--- config.mk ---
export PLATFORM = asap7
export DESIGN_NAME = multicycle_control_fsm
export DESIGN_NICKNAME = d
export VERILOG_FILES = /design/src/rtl/multicycle_control_fsm.sv
export SDC_FILE = /design/constraint.sdc
export NUM_CORES = 1
export LEC_CHECK = 0
export ABC_AREA = 1
export CAP_MARGIN = 25
export CORE_UTILIZATION = 53
export CORNER = WC
export CTS_CLUSTER_SIZE = 28
export DETAILED_ROUTE_END_ITERATION = 16
export DONT_BUFFER_PORTS = 1
export PLACE_DENSITY = 0.81
export SYNTH_ARGS = -nofsm -noshare
export SYNTH_HDL_FRONTEND = slang
export SYNTH_SLANG_ARGS = --single-unit
export TNS_END_PERCENT = 30
--- constraint.sdc ---
# times in ps, capacitances in fF
create_clock -name clk -period 365 [get_ports clk]
set_input_delay 36.5 -clock clk [delete_from_list [all_inputs] [get_ports clk]]
set_output_delay 36.5 -clock clk [all_outputs]
set_load 1 [all_outputs]
--- src/rtl/multicycle_control_fsm.sv ---
// Main control FSM for a multicycle RISC-V style datapath.
// Outputs decode combinationally from the state register and the current instruction.
module multicycle_control_fsm (
  input  logic        clk,
  input  logic        rst_n,
  input  logic [31:0] instr,
  input  logic        zero,
  input  logic        mem_ready,
  output logic        mem_req,
  output logic        AdrSrc,
  output logic        MemWrite,
  output logic        IRWrite,
  output logic        PCWrite,
  output logic        RegWrite,
  output logic [1:0]  ALUSrcA,
  output logic [1:0]  ALUSrcB,
  output logic [2:0]  ALUctrl,
  output logic [1:0]  ResultSrc,
  output logic [2:0]  ImmSrc,
  output logic        instr_done,
  output logic        illegal,
  output logic [3:0]  state
);

  // state    | meaning
  // FETCH    | read instruction at PC, PC <= PC+4 when memory completes
  // DECODE   | register read, branch target precomputed into ALUOut
  // MEMADR   | effective address rs1 + imm
  // MEMREAD  | load access, waits on mem_ready
  // MEMWB    | load data written to rd
  // MEMWRITE | store access, waits on mem_ready
  // EXECR    | register-register ALU op
  // EXECI    | register-immediate ALU op
  // ALUWB    | ALUOut written to rd
  // JAL      | PC <= target, ALU forms OldPC+4 for the link
  // BRANCH   | compare rs1/rs2, PC <= target when taken
  typedef enum logic [3:0] {
    S_FETCH    = 4'd0,
    S_DECODE   = 4'd1,
    S_MEMADR   = 4'd2,
    S_MEMREAD  = 4'd3,
    S_MEMWB    = 4'd4,
    S_MEMWRITE = 4'd5,
    S_EXECR    = 4'd6,
    S_EXECI    = 4'd7,
    S_ALUWB    = 4'd8,
    S_JAL      = 4'd9,
    S_BRANCH   = 4'd10
  } state_t;

  localparam logic [6:0] OP_LOAD   = 7'b0000011;
  localparam logic [6:0] OP_STORE  = 7'b0100011;
  localparam logic [6:0] OP_RTYPE  = 7'b0110011;
  localparam logic [6:0] OP_ITYPE  = 7'b0010011;
  localparam logic [6:0] OP_JAL    = 7'b1101111;
  localparam logic [6:0] OP_BRANCH = 7'b1100011;

  localparam logic [2:0] ALU_ADD = 3'b000;
  localparam logic [2:0] ALU_SUB = 3'b001;
  localparam logic [2:0] ALU_XOR = 3'b010;
  localparam logic [2:0] ALU_AND = 3'b011;
  localparam logic [2:0] ALU_OR  = 3'b100;
  localparam logic [2:0] ALU_SLT = 3'b101;

  state_t state_q, state_d;

  logic [6:0] opcode;
  logic [2:0] funct3;
  logic       funct7b5;
  logic       unused_instr;

  assign opcode       = instr[6:0];
  assign funct3       = instr[14:12];
  assign funct7b5     = instr[30];
  assign unused_instr = ^{instr[31], instr[29:15], instr[11:7]};

  function automatic logic [2:0] imm_decode(input logic [6:0] op);
    case (op)
      OP_STORE:  imm_decode = 3'b001;
      OP_BRANCH: imm_decode = 3'b010;
      OP_JAL:    imm_decode = 3'b011;
      default:   imm_decode = 3'b000;
    endcase
  endfunction

  function automatic logic [2:0] alu_decode(input logic [6:0] op, input logic [2:0] f3,
                                            input logic b30);
    case (f3)
      3'b000:  alu_decode = (op == OP_RTYPE && b30) ? ALU_SUB : ALU_ADD;
      3'b100:  alu_decode = ALU_XOR;
      3'b110:  alu_decode = ALU_OR;
      3'b111:  alu_decode = ALU_AND;
      3'b010:  alu_decode = ALU_SLT;
      default: alu_decode = ALU_ADD;
    endcase
  endfunction

  always_comb begin
    state_d    = state_q;
    mem_req    = 1'b0;
    AdrSrc     = 1'b0;
    MemWrite   = 1'b0;
    IRWrite    = 1'b0;
    PCWrite    = 1'b0;
    RegWrite   = 1'b0;
    ALUSrcA    = 2'b00;
    ALUSrcB    = 2'b00;
    ALUctrl    = ALU_ADD;
    ResultSrc  = 2'b00;
    ImmSrc     = imm_decode(opcode);
    instr_done = 1'b0;
    illegal    = 1'b0;

    case (state_q)
      S_FETCH: begin
        mem_req   = 1'b1;
        ALUSrcB   = 2'b10;
        ResultSrc = 2'b10;
        if (mem_ready) begin
          IRWrite = 1'b1;
          PCWrite = 1'b1;
          state_d = S_DECODE;
        end
      end
      S_DECODE: begin
        ALUSrcA = 2'b01;
        ALUSrcB = 2'b01;
        case (opcode)
          OP_LOAD, OP_STORE: state_d = S_MEMADR;
          OP_RTYPE:          state_d = S_EXECR;
          OP_ITYPE:          state_d = S_EXECI;
          OP_JAL:            state_d = S_JAL;
          OP_BRANCH:         state_d = S_BRANCH;
          default: begin
            illegal = 1'b1;
            state_d = S_FETCH;
          end
        endcase
      end
      S_MEMADR: begin
        ALUSrcA = 2'b10;
        ALUSrcB = 2'b01;
        state_d = (opcode == OP_LOAD) ? S_MEMREAD : S_MEMWRITE;
      end
      S_MEMREAD: begin
        mem_req = 1'b1;
        AdrSrc  = 1'b1;
        if (mem_ready) state_d = S_MEMWB;
      end
      S_MEMWB: begin
        ResultSrc  = 2'b01;
        RegWrite   = 1'b1;
        instr_done = 1'b1;
        state_d    = S_FETCH;
      end
      S_MEMWRITE: begin
        mem_req  = 1'b1;
        AdrSrc   = 1'b1;
        MemWrite = 1'b1;
        if (mem_ready) begin
          instr_done = 1'b1;
          state_d    = S_FETCH;
        end
      end
      S_EXECR: begin
        ALUSrcA = 2'b10;
        ALUSrcB = 2'b00;
        ALUctrl = alu_decode(opcode, funct3, funct7b5);
        state_d = S_ALUWB;
      end
      S_EXECI: begin
        ALUSrcA = 2'b10;
        ALUSrcB = 2'b01;
        ALUctrl = alu_decode(opcode, funct3, funct7b5);
        state_d = S_ALUWB;
      end
      S_ALUWB: begin
        RegWrite   = 1'b1;
        instr_done = 1'b1;
        state_d    = S_FETCH;
      end
      S_JAL: begin
        ALUSrcA = 2'b01;
        ALUSrcB = 2'b10;
        PCWrite = 1'b1;
        state_d = S_ALUWB;
      end
      S_BRANCH: begin
        ALUSrcA    = 2'b10;
        ALUctrl    = ALU_SUB;
        instr_done = 1'b1;
        PCWrite    = ((funct3 == 3'b000) && zero) || ((funct3 == 3'b001) && !zero);
        state_d    = S_FETCH;
      end
      default: state_d = S_FETCH;
    endcase

    // Reset silences every strobe immediately, not just at the next edge.
    if (!rst_n) begin
      mem_req    = 1'b0;
      AdrSrc     = 1'b0;
      MemWrite   = 1'b0;
      IRWrite    = 1'b0;
      PCWrite    = 1'b0;
      RegWrite   = 1'b0;
      ALUSrcA    = 2'b00;
      ALUSrcB    = 2'b00;
      ALUctrl    = ALU_ADD;
      ResultSrc  = 2'b00;
      ImmSrc     = 3'b000;
      instr_done = 1'b0;
      illegal    = 1'b0;
    end
  end

  always_ff @(posedge clk or negedge rst_n) begin
    if (!rst_n) state_q <= S_FETCH;
    else        state_q <= state_d;
  end

  assign state = state_q;

endmodule

==> results_dict.tcl, run 1 <==
set metrics [dict create \
    first_iter_violations 39 \
    dieArea_um2 44.4 \
    critPathCaptureType "primary output" \
    antenna_cells 0 \
    worstPathRequired_ps 329 \
    violations "setup timing" \
    outcome "finished with violations" \
    clockBufferDepth 2 \
    drc_errors 0 \
    rows 16 \
    worstPathArrival_ps 330 \
    hp-class "in -> async" \
    setup_violations 2 \
    yosys_warnings 1 \
    port-buffer-count 0 \
    clock.fmax_mhz 2730 \
    post_drt_wl_per_cell_um 1.68 \
    root_buffer "BUFx2" \
    ios 60 \
    postLayoutCoreUtil 0.720 \
    place_congestion 0.476 \
    grt_first_pass_wirelength_um 408 \
    core_area_um2 19.8 \
    clk_pin_slew_ps 16 \
    layout-drive-gt1-share 0.424 \
    largest_reg_flops 4 \
    powerDensity_mw_per_mm2 6090 \
    insertion_delay_ps 50 \
    ys_types 31 \
    start_util 0.581 \
    avgSynthCellArea_um2 0.108 \
    fin_crit_sh 1.00 \
    ys_ff_latch 4 \
    overflow 0 \
    yosysSeqAreaShare 0.132 \
    synth_cells 107 \
    totalWireLength_um 263 \
    finalInstanceArea_um2 14.3 \
    dr.pass1.iters 2 \
    num_vias 968 \
    die-height_um 6.66 \
    dp_hpwl_um 208 \
    cp_max_fo 5 \
    period_needed_ps 366 \
    setup_slack_ps -1.05 \
    rsz0062_at_grt "yes" \
    grt_pass1_vias 966 \
    via_per_inst 6.17 \
    drtAntennaViolNets 0 \
    relSlewSlack 0.722 \
    finalNetCount 163 \
    drv_cap 0 \
    cp-start-kind "register" \
    leakagePower_nw 183 \
    cts_buffers 3 \
    vdd_drop_max_mv 2.79 \
    drv_slew 0 \
    syn_to_final_growth_pct 23.9 \
    cts_tree "done" \
    tightest_slew_ps 89.1 \
    grt_max_degree 16 \
    criticalPathCategory "reg -> out" \
    clock-sinks 4 \
    synth_area_um2 11.5 \
    grt_use_total 0.0715 \
    htree_levels 1 \
    postPlaceCellArea_um2 12.5 \
    fp.dieW_um 6.66 \
    clock_skew_ps 2.84 \
    hold_violations 0 \
]
-- stage by stage --
| step | hold slack, ps | TNS [ps] | power [W] | cells | setup WS (ps) |
|---|---|---|---|---|---|
| 6_report | 4.45 | -2.00 | 0.0000869 | 157 | -1.05 |
| 5_1_grt | 4.31 | -51.9 | 0.0000905 | 157 | -13.4 |
| 4_1_cts | 2.09 | -38.2 | 0.0000823 | 154 | -20.0 |
| 3_5_place_dp | 8.55 | -5.35 | 0.0000631 | 142 | -4.38 |
| 3_3_place_gp | 8.57 | -0.331 | 0.0000624 | 142 | -0.331 |
| 2_1_floorplan | 8.25 | -13.5 | 0.0000581 | 110 | -8.17 |
-- cell families after synthesis --
group | after synthesis | share of synthesized area
XOR/XNOR | 2 | 0.0278
other | 2 | 0.00759
flip-flops | 4 | 0.132
AND/OR/NAND/NOR | 55 | 0.480
buffers and inverters | 19 | 0.108
AO/OA/AOI/OAI | 25 | 0.246
-- where the power goes --
part | total (W) | switching, W | internal [W]
registers | 0.0000117 | 0.00000140 | 0.0000103
clock network | 0.0000104 | 0.00000396 | 0.00000643
logic | 0.0000649 | 0.0000362 | 0.0000285
total | 0.0000869 | 0.0000416 | 0.0000451
-- synth_stat cells, drive strengths merged --
master | count | share of area
INV | 13 | 0.062
NAND2 | 11 | 0.10
OA211 | 1 | 0.010
OR3 | 4 | 0.030
AO32 | 1 | 0.010
OA21 | 2 | 0.018
NOR2 | 13 | 0.10
AND4 | 2 | 0.019
TIELO | 1 | 0.0038
AOI21 | 7 | 0.071
AO21 | 4 | 0.030
OR2 | 1 | 0.0076
AND2 | 9 | 0.068
AOI211 | 1 | 0.015
NAND3 | 2 | 0.028
DFFASRHQN | 4 | 0.13
OAI21 | 9 | 0.091
OR4 | 1 | 0.0089
NOR3 | 3 | 0.042
AND3 | 9 | 0.068
XNOR2 | 2 | 0.028
BUF | 6 | 0.046
TIEHI | 1 | 0.0038
-- per-layer routing --
| layer | up-vias | track usage | wire length, um |
|---|---|---|---|
| M4 | 19 | 0.0379 | 41 |
| M7 | - | 0 | 0 |
| M2 | 481 | 0.135 | 76 |
| M5 | 0 | 0.0398 | 24 |
| M6 | 0 | 0 | 0 |
| M3 | 84 | 0.140 | 121 |
| M1 | 384 | - | - |
-- layout make-up --
class | instances | area [um^2]
inverter | 13 | 0.729
tie | 5 | 0.219
clock buffer | 3 | 0.219
fill | 116 | 5.55
sequential | 4 | 1.52
tap | 32 | 0.933
multi-input combinational | 82 | 9.10
timing repair buffer | 18 | 1.56
-- path summary, 6_finish.rpt --
| path | cells past startpoint | slack [ps] | from | endpoint |
|---|---|---|---|---|
| max | 4 | -1 | state[2] | ALUSrcB[0] |
| min | 2 | 4 | rst_n | state[0] |
| max reg2reg | 8 | 0.6 | state[1] | state[2] |
| min reg2reg | 3 | 148 | state[1] | state[1] |
| max in group asynchronous | 2 | 343 | rst_n | state[2] |
| min in group clk | 3 | 13 | instr[4] | state[1] |
-- worst max-delay path: stages (launching register included) --
cell	delay [ps]
DFFASRHQNx1	109
AND2x2	61
AND2x4	39
AO21x1	32
OA21x2	38
-- cell usage in the layout, fill, tap and decap left out, drive strengths merged --
cell type / Yosys / final
AND2: 9 / 9
AND3: 9 / 9
AND4: 2 / 2
AO21: 4 / 4
AO32: 1 / 1
AOI21: 7 / 7
AOI211: 1 / 1
BUF: 6 / 21
DFFASRHQN: 4 / 4
INV: 13 / 13
NAND2: 11 / 11
NAND3: 2 / 2
NOR2: 13 / 13
NOR3: 3 / 3
OA21: 2 / 2
OA211: 1 / 1
OAI21: 9 / 9
OR2: 1 / 1
OR3: 4 / 4
OR4: 1 / 1
TIEHI: 1 / 4
TIELO: 1 / 1
XNOR2: 2 / 2
-- timing repair --
action	4_1_cts	5_1_grt
resized for setup	8	3
hold buffers	2	0
hold endpoints to repair	4	0
pin swaps	5	4
setup buffers	7	3
endpoints found under the setup margin	7	11
cloned	0	0
(Power assumes the default switching activity.)
==> inputs of run 2 (changes only) <==
--- a/config.mk
+++ b/config.mk
@@ -7,12 +7,12 @@
 export LEC_CHECK = 0
 export ABC_AREA = 1
 export CAP_MARGIN = 25
-export CORE_UTILIZATION = 53
+export CORE_UTILIZATION = 35
 export CORNER = WC
 export CTS_CLUSTER_SIZE = 28
 export DETAILED_ROUTE_END_ITERATION = 16
 export DONT_BUFFER_PORTS = 1
-export PLACE_DENSITY = 0.81
+export PLACE_DENSITY = 0.61
 export SYNTH_ARGS = -nofsm -noshare
 export SYNTH_HDL_FRONTEND = slang
 export SYNTH_SLANG_ARGS = --single-unit
==> run 2 against run 1 <==
Compared with the run above: the flow still finishes with violations (setup timing); combinational power down 2%; worst setup slack worse by 5.0 ps; clock skew shrank 1.0 ps; cell area fell by 0.10%; worst hold slack lost 1.3 ps; critical path depth unchanged.
==> results_dict.tcl, run 2 (synthesis gave the netlist of run 1 again) <==
set metrics [dict create \
    antenna_cells 0 \
    rows 20 \
    layout_common_cells "BUFx2 (14), AND3x1 (9), NOR2x1 (9), OAI21x1 (9)" \
    num_vias 940 \
    critPathCaptureType "primary output" \
    root_buffer "BUFx2" \
    outcome "finished with violations" \
    post_drt_wl_per_cell_um 1.54 \
    cts_buffers 3 \
    m3_usage 0.103 \
    drv_slew 0 \
    vdd_drop_max_mv 3.16 \
    criticalPathCategory "reg -> out" \
    finalNetCount 162 \
    grt_first_pass_wirelength_um 406 \
    largest_reg_flops 4 \
    syn_to_final_growth_pct 23.8 \
    reg2reg_depth 8 \
    grt_max_degree 16 \
    layout-drive-gt1-share 0.411 \
    overflow 0 \
    drtAntennaViolNets 0 \
    hold_slack_ps 3.12 \
    core_area_um2 30.6 \
    period_needed_ps 371 \
    m4_usage 0.0329 \
    clock_skew_ps 1.82 \
    fp.dieW_um 7.74 \
    insertion_delay_ps 49 \
    worst_r2r_startpoint "state[1]" \
    dieArea_um2 59.8 \
    wl_m4_um 32 \
    cts_tree "done" \
    fin_crit_sh 1.02 \
    via_per_inst 5.73 \
    reg2reg_slack_ps -3 \
    tightest_slew_ps 91.6 \
    place_congestion 0.495 \
    dr_wl_m3_um 114 \
    totalWireLength_um 252 \
    relSlewSlack 0.714 \
    clk_pin_slew_ps 14 \
    cp_max_fo 5 \
    fillCellCount 197 \
    cp-start-kind "register" \
    clockBufferDepth 2 \
    power_w 0.0000855 \
    powerDensity_mw_per_mm2 6000 \
    grt.m2_usage 0.100 \
    clock-sinks 4 \
    die-height_um 7.74 \
    final_common_cell "BUFx2" \
    rsz0062_at_grt "yes" \
    leakagePower_nw 174 \
    drv_cap 0 \
    ios 60 \
    htree_levels 1 \
    grt_pass1_vias 929 \
    setup_violations 2 \
    setup_slack_ps -6.02 \
    busiest_layer "M3" \
    start_util 0.376 \
    violations "setup timing" \
    worstPathArrival_ps 335 \
    wl_m2_um 86 \
    grt_use_total 0.0520 \
    r2r_end "state[2]" \
    worstPathRequired_ps 329 \
    hold_violations 0 \
    dr.pass1.iters 2 \
    clock.fmax_mhz 2700 \
    hp-class "in -> async" \
    drc_errors 0 \
    first_iter_violations 10 \
    dp_hpwl_um 214 \
    postLayoutCoreUtil 0.466 \
    port-buffer-count 0 \
]
## run 2: through the flow
stage | cells | cell area, um^2 | TNS, ps | setup slack (ps)
after floorplan | 110 | 11.6 | -13.5 | -8.17
after global placement | 150 | 12.7 | -7.32 | -5.64
after detailed placement | 150 | 12.7 | -6.88 | -5.18
after CTS | 160 | 13.8 | -63.4 | -22.3
after global routing | 164 | 14.3 | -110 | -18.5
final | 164 | 14.3 | -9.06 | -6.02
## run 2: worst max path at each step
stage,startpoint,to,slack (ps),depth (start not counted)
2_1_floorplan,state[1],state[2],-8,7
3_3_place_gp,state[1],state[2],-6,7
3_5_place_dp,state[1],state[2],-5,7
4_1_cts,state[1],instr_done,-22,4
5_1_grt,state[1],ALUSrcB[0],-19,5
6_report,state[2],ALUSrcB[0],-6,4
## run 2: layout make-up
cell class              instances  area (um^2)  area share
clock buffers                   3        0.219      0.0153
inverters                      13        0.729      0.0511
multi-input cells              82         9.03       0.633
flip-flops and latches          4         1.52       0.106
well taps                      40         1.17      0.0818
tie cells                       5        0.219      0.0153
repair buffers                 17         1.39      0.0971
## run 2: routing by layer
layer | part of all wire | up-vias
M1 | - | 382
M2 | 0.34 | 478
M3 | 0.45 | 60
M4 | 0.13 | 20
M5 | 0.075 | 0
M6 | 0 | 0
M7 | 0 | -
## run 2: repair_timing
item | CTS | global route
setup buffers | 5 | 4
resized for setup | 7 | 4
pin swaps | 5 | 7
hold buffers | 2 | 0
endpoints found under the setup margin | 7 | 11
endpoints found under the hold margin | 4 | 0
## run 2: power by group
| part | internal [W] | total [W] | leakage (nW) | switching [W] |
|---|---|---|---|---|
| Combinational | 0.0000282 | 0.0000639 | 163 | 0.0000355 |
| Sequential | 0.0000103 | 0.0000116 | 8.01 | 0.00000132 |
| Clock | 0.00000642 | 0.0000100 | 2.83 | 0.00000361 |
## run 2: critical path: stages (launching register included)
cell and delay [ps]:
DFFASRHQNx1 109, AND2x2 60, AND2x2 43, AO21x1 34, OA21x2 39
==> inputs of run 3 (changes only) <==
--- a/config.mk
+++ b/config.mk
@@ -7,6 +7,7 @@
 export LEC_CHECK = 0
 export ABC_AREA = 1
 export CAP_MARGIN = 25
+export CORE_MARGIN = 1.2
 export CORE_UTILIZATION = 35
 export CORNER = WC
 export CTS_CLUSTER_SIZE = 28
==> run 3 against run 2 <==
Compared with the run above: the flow still finishes with violations (setup timing); fmax is essentially flat; non-clock buffer count shrank 1; critical path depth grew 2; sequential share of layout area is essentially flat; sequential cell count is the same; cell count shrank 0.61%; worst setup slack gained 0.13 ps; total power shrank 2.3%; count of clock-buffer cells in the layout is the same; cell area grew 0.41%; critical path type unchanged.
==> results_dict.tcl, run 3 (synthesis gave the netlist of run 1 again) <==
set metrics [dict create \
    grt_use_total 0.0469 \
    drv_slew 0 \
    grt_pass1_vias 941 \
    setup_violations 2 \
    layout-drive-gt1-share 0.415 \
    drtAntennaViolNets 0 \
    critPathBufInv 3 \
    outcome "finished with violations" \
    cp_slowest_stage_delay_ps 96 \
    tightest_slew_ps 85.8 \
    fillCellCount 195 \
    fin_crit_sh 1.02 \
    period_needed_ps 371 \
    drv_cap 0 \
    powerDensity_mw_per_mm2 5840 \
    power_frac_seq 0.136 \
    dieArea_um2 66.2 \
    root_buffer "BUFx2" \
    clk_pin_slew_ps 14 \
    postLayoutCoreUtil 0.468 \
    post_drt_wl_per_cell_um 1.56 \
    critPathCaptureType "primary output" \
    overflow 0 \
    via_per_inst 5.66 \
    place_congestion 0.469 \
    final_common_cell "BUFx2" \
    switching_share 0.478 \
    fp.dieW_um 8.14 \
    p_int_w 0.0000435 \
    start_util 0.376 \
    grt_first_pass_wirelength_um 419 \
    p_switching_w 0.0000399 \
    clock_skew_ps 1.92 \
    finalNetCount 161 \
    layout_common_cells "BUFx2 (11), AND2x2 (9), NOR2x1 (9), OAI21x1 (9)" \
    finalInstanceArea_um2 14.3 \
    ios 60 \
    rows 20 \
    dp_hpwl_um 221 \
    crit_family "flip-flops" \
    largest_reg_flops 4 \
    insertion_delay_ps 49 \
    cp_max_fo 3 \
    drc_errors 0 \
    dr.pass1.iters 3 \
    path_cells "BUFx3 -> INVx4 -> NOR2x2 -> BUFx3 -> OA211x2 -> AO21x1" \
    cp-start-kind "register" \
    multi_input_area_um2 8.98 \
    vdd_drop_max_mv 3.05 \
    first_iter_violations 15 \
    relSlewSlack 0.732 \
    postPlaceCellArea_um2 12.9 \
    totalWireLength_um 254 \
    htree_levels 1 \
    violations "setup timing" \
    worstPathRequired_ps 329 \
    leakagePower_nw 184 \
    syn_to_final_growth_pct 24.3 \
    combPwrFrac 0.743 \
    clockBufferDepth 2 \
    rsz0062_at_grt "yes" \
    hp-class "in -> async" \
    cts_tree "done" \
    port-buffer-count 0 \
    num_vias 922 \
    seqCellArea_um2 1.52 \
    setup_slack_ps -5.89 \
    clock_power_share 0.121 \
    path_common_cell "BUFx3" \
    crit_slowest_cell "DFFASRHQNx1" \
    die-height_um 8.14 \
    core_area_um2 30.6 \
    antenna_cells 0 \
    worstPathArrival_ps 334 \
    hold_slack_ps 2.88 \
    hold_violations 0 \
    clock.fmax_mhz 2700 \
    cts_buffers 3 \
    grt_max_degree 16 \
    criticalPathCategory "reg -> out" \
    clock-sinks 4 \
]
run 3: path summary, 6_finish.rpt:
path	startpoint	endpoint	slack (ps)	cells past startpoint
hold / removal	rst_n	state[1]	3	2
min in group clk	instr[4]	state[1]	11	3
setup / recovery	state[3]	instr_done	-6	6
max in group asynchronous	rst_n	state[2]	347	2
hold reg to reg	state[1]	state[1]	108	2
setup reg to reg	state[3]	state[2]	-2	9
run 3: per-layer routing:
layer	track usage	up-vias	wire length, um
M7	0	-	0
M6	0	0	0
M5	0.0169	0	14
M4	0.0317	17	36
M3	0.0927	54	116
M2	0.0886	471	86
M1	-	380	-
run 3: metrics by stage:
step | worst slack (ps) | power, W | cells | TNS (ps)
floorplan | -8.17 | 0.0000581 | 110 | -13.5
global placement | 10.6 | 0.0000640 | 152 | 0
detailed placement | 6.23 | 0.0000644 | 152 | 0
CTS | -8.78 | 0.0000826 | 162 | -15.0
global route | -19.8 | 0.0000880 | 163 | -101
finish | -5.89 | 0.0000836 | 163 | -7.76
run 3: power by group through the flow:
stage,Sequential [W],Clock (W),Combinational (W)
after floorplan,0.0000138,0,0.0000442
after global placement,0.0000137,0,0.0000502
after detailed placement,0.0000138,0,0.0000507
after CTS,0.0000113,0.0000102,0.0000610
after global routing,0.0000115,0.0000111,0.0000654
final,0.0000114,0.0000101,0.0000621
run 3: repair_timing:
action                                  4_1_cts  5_1_grt
hold endpoints to repair                      4        0
gates cloned                                  0        0
resized for setup                             8        5
hold buffers                                  2        0
pin swaps                                     3        6
endpoints found under the setup margin        4       11
setup buffers                                 5        1
run 3: cell type report:
class | count | share of cell area
Tie cell | 5 | 0.0153
Tap cell | 40 | 0.0815
Multi-Input combinational cell | 82 | 0.627
Inverter | 13 | 0.0530
Sequential cell | 4 | 0.106
Timing Repair Buffer | 16 | 0.102
Clock buffer | 3 | 0.0153
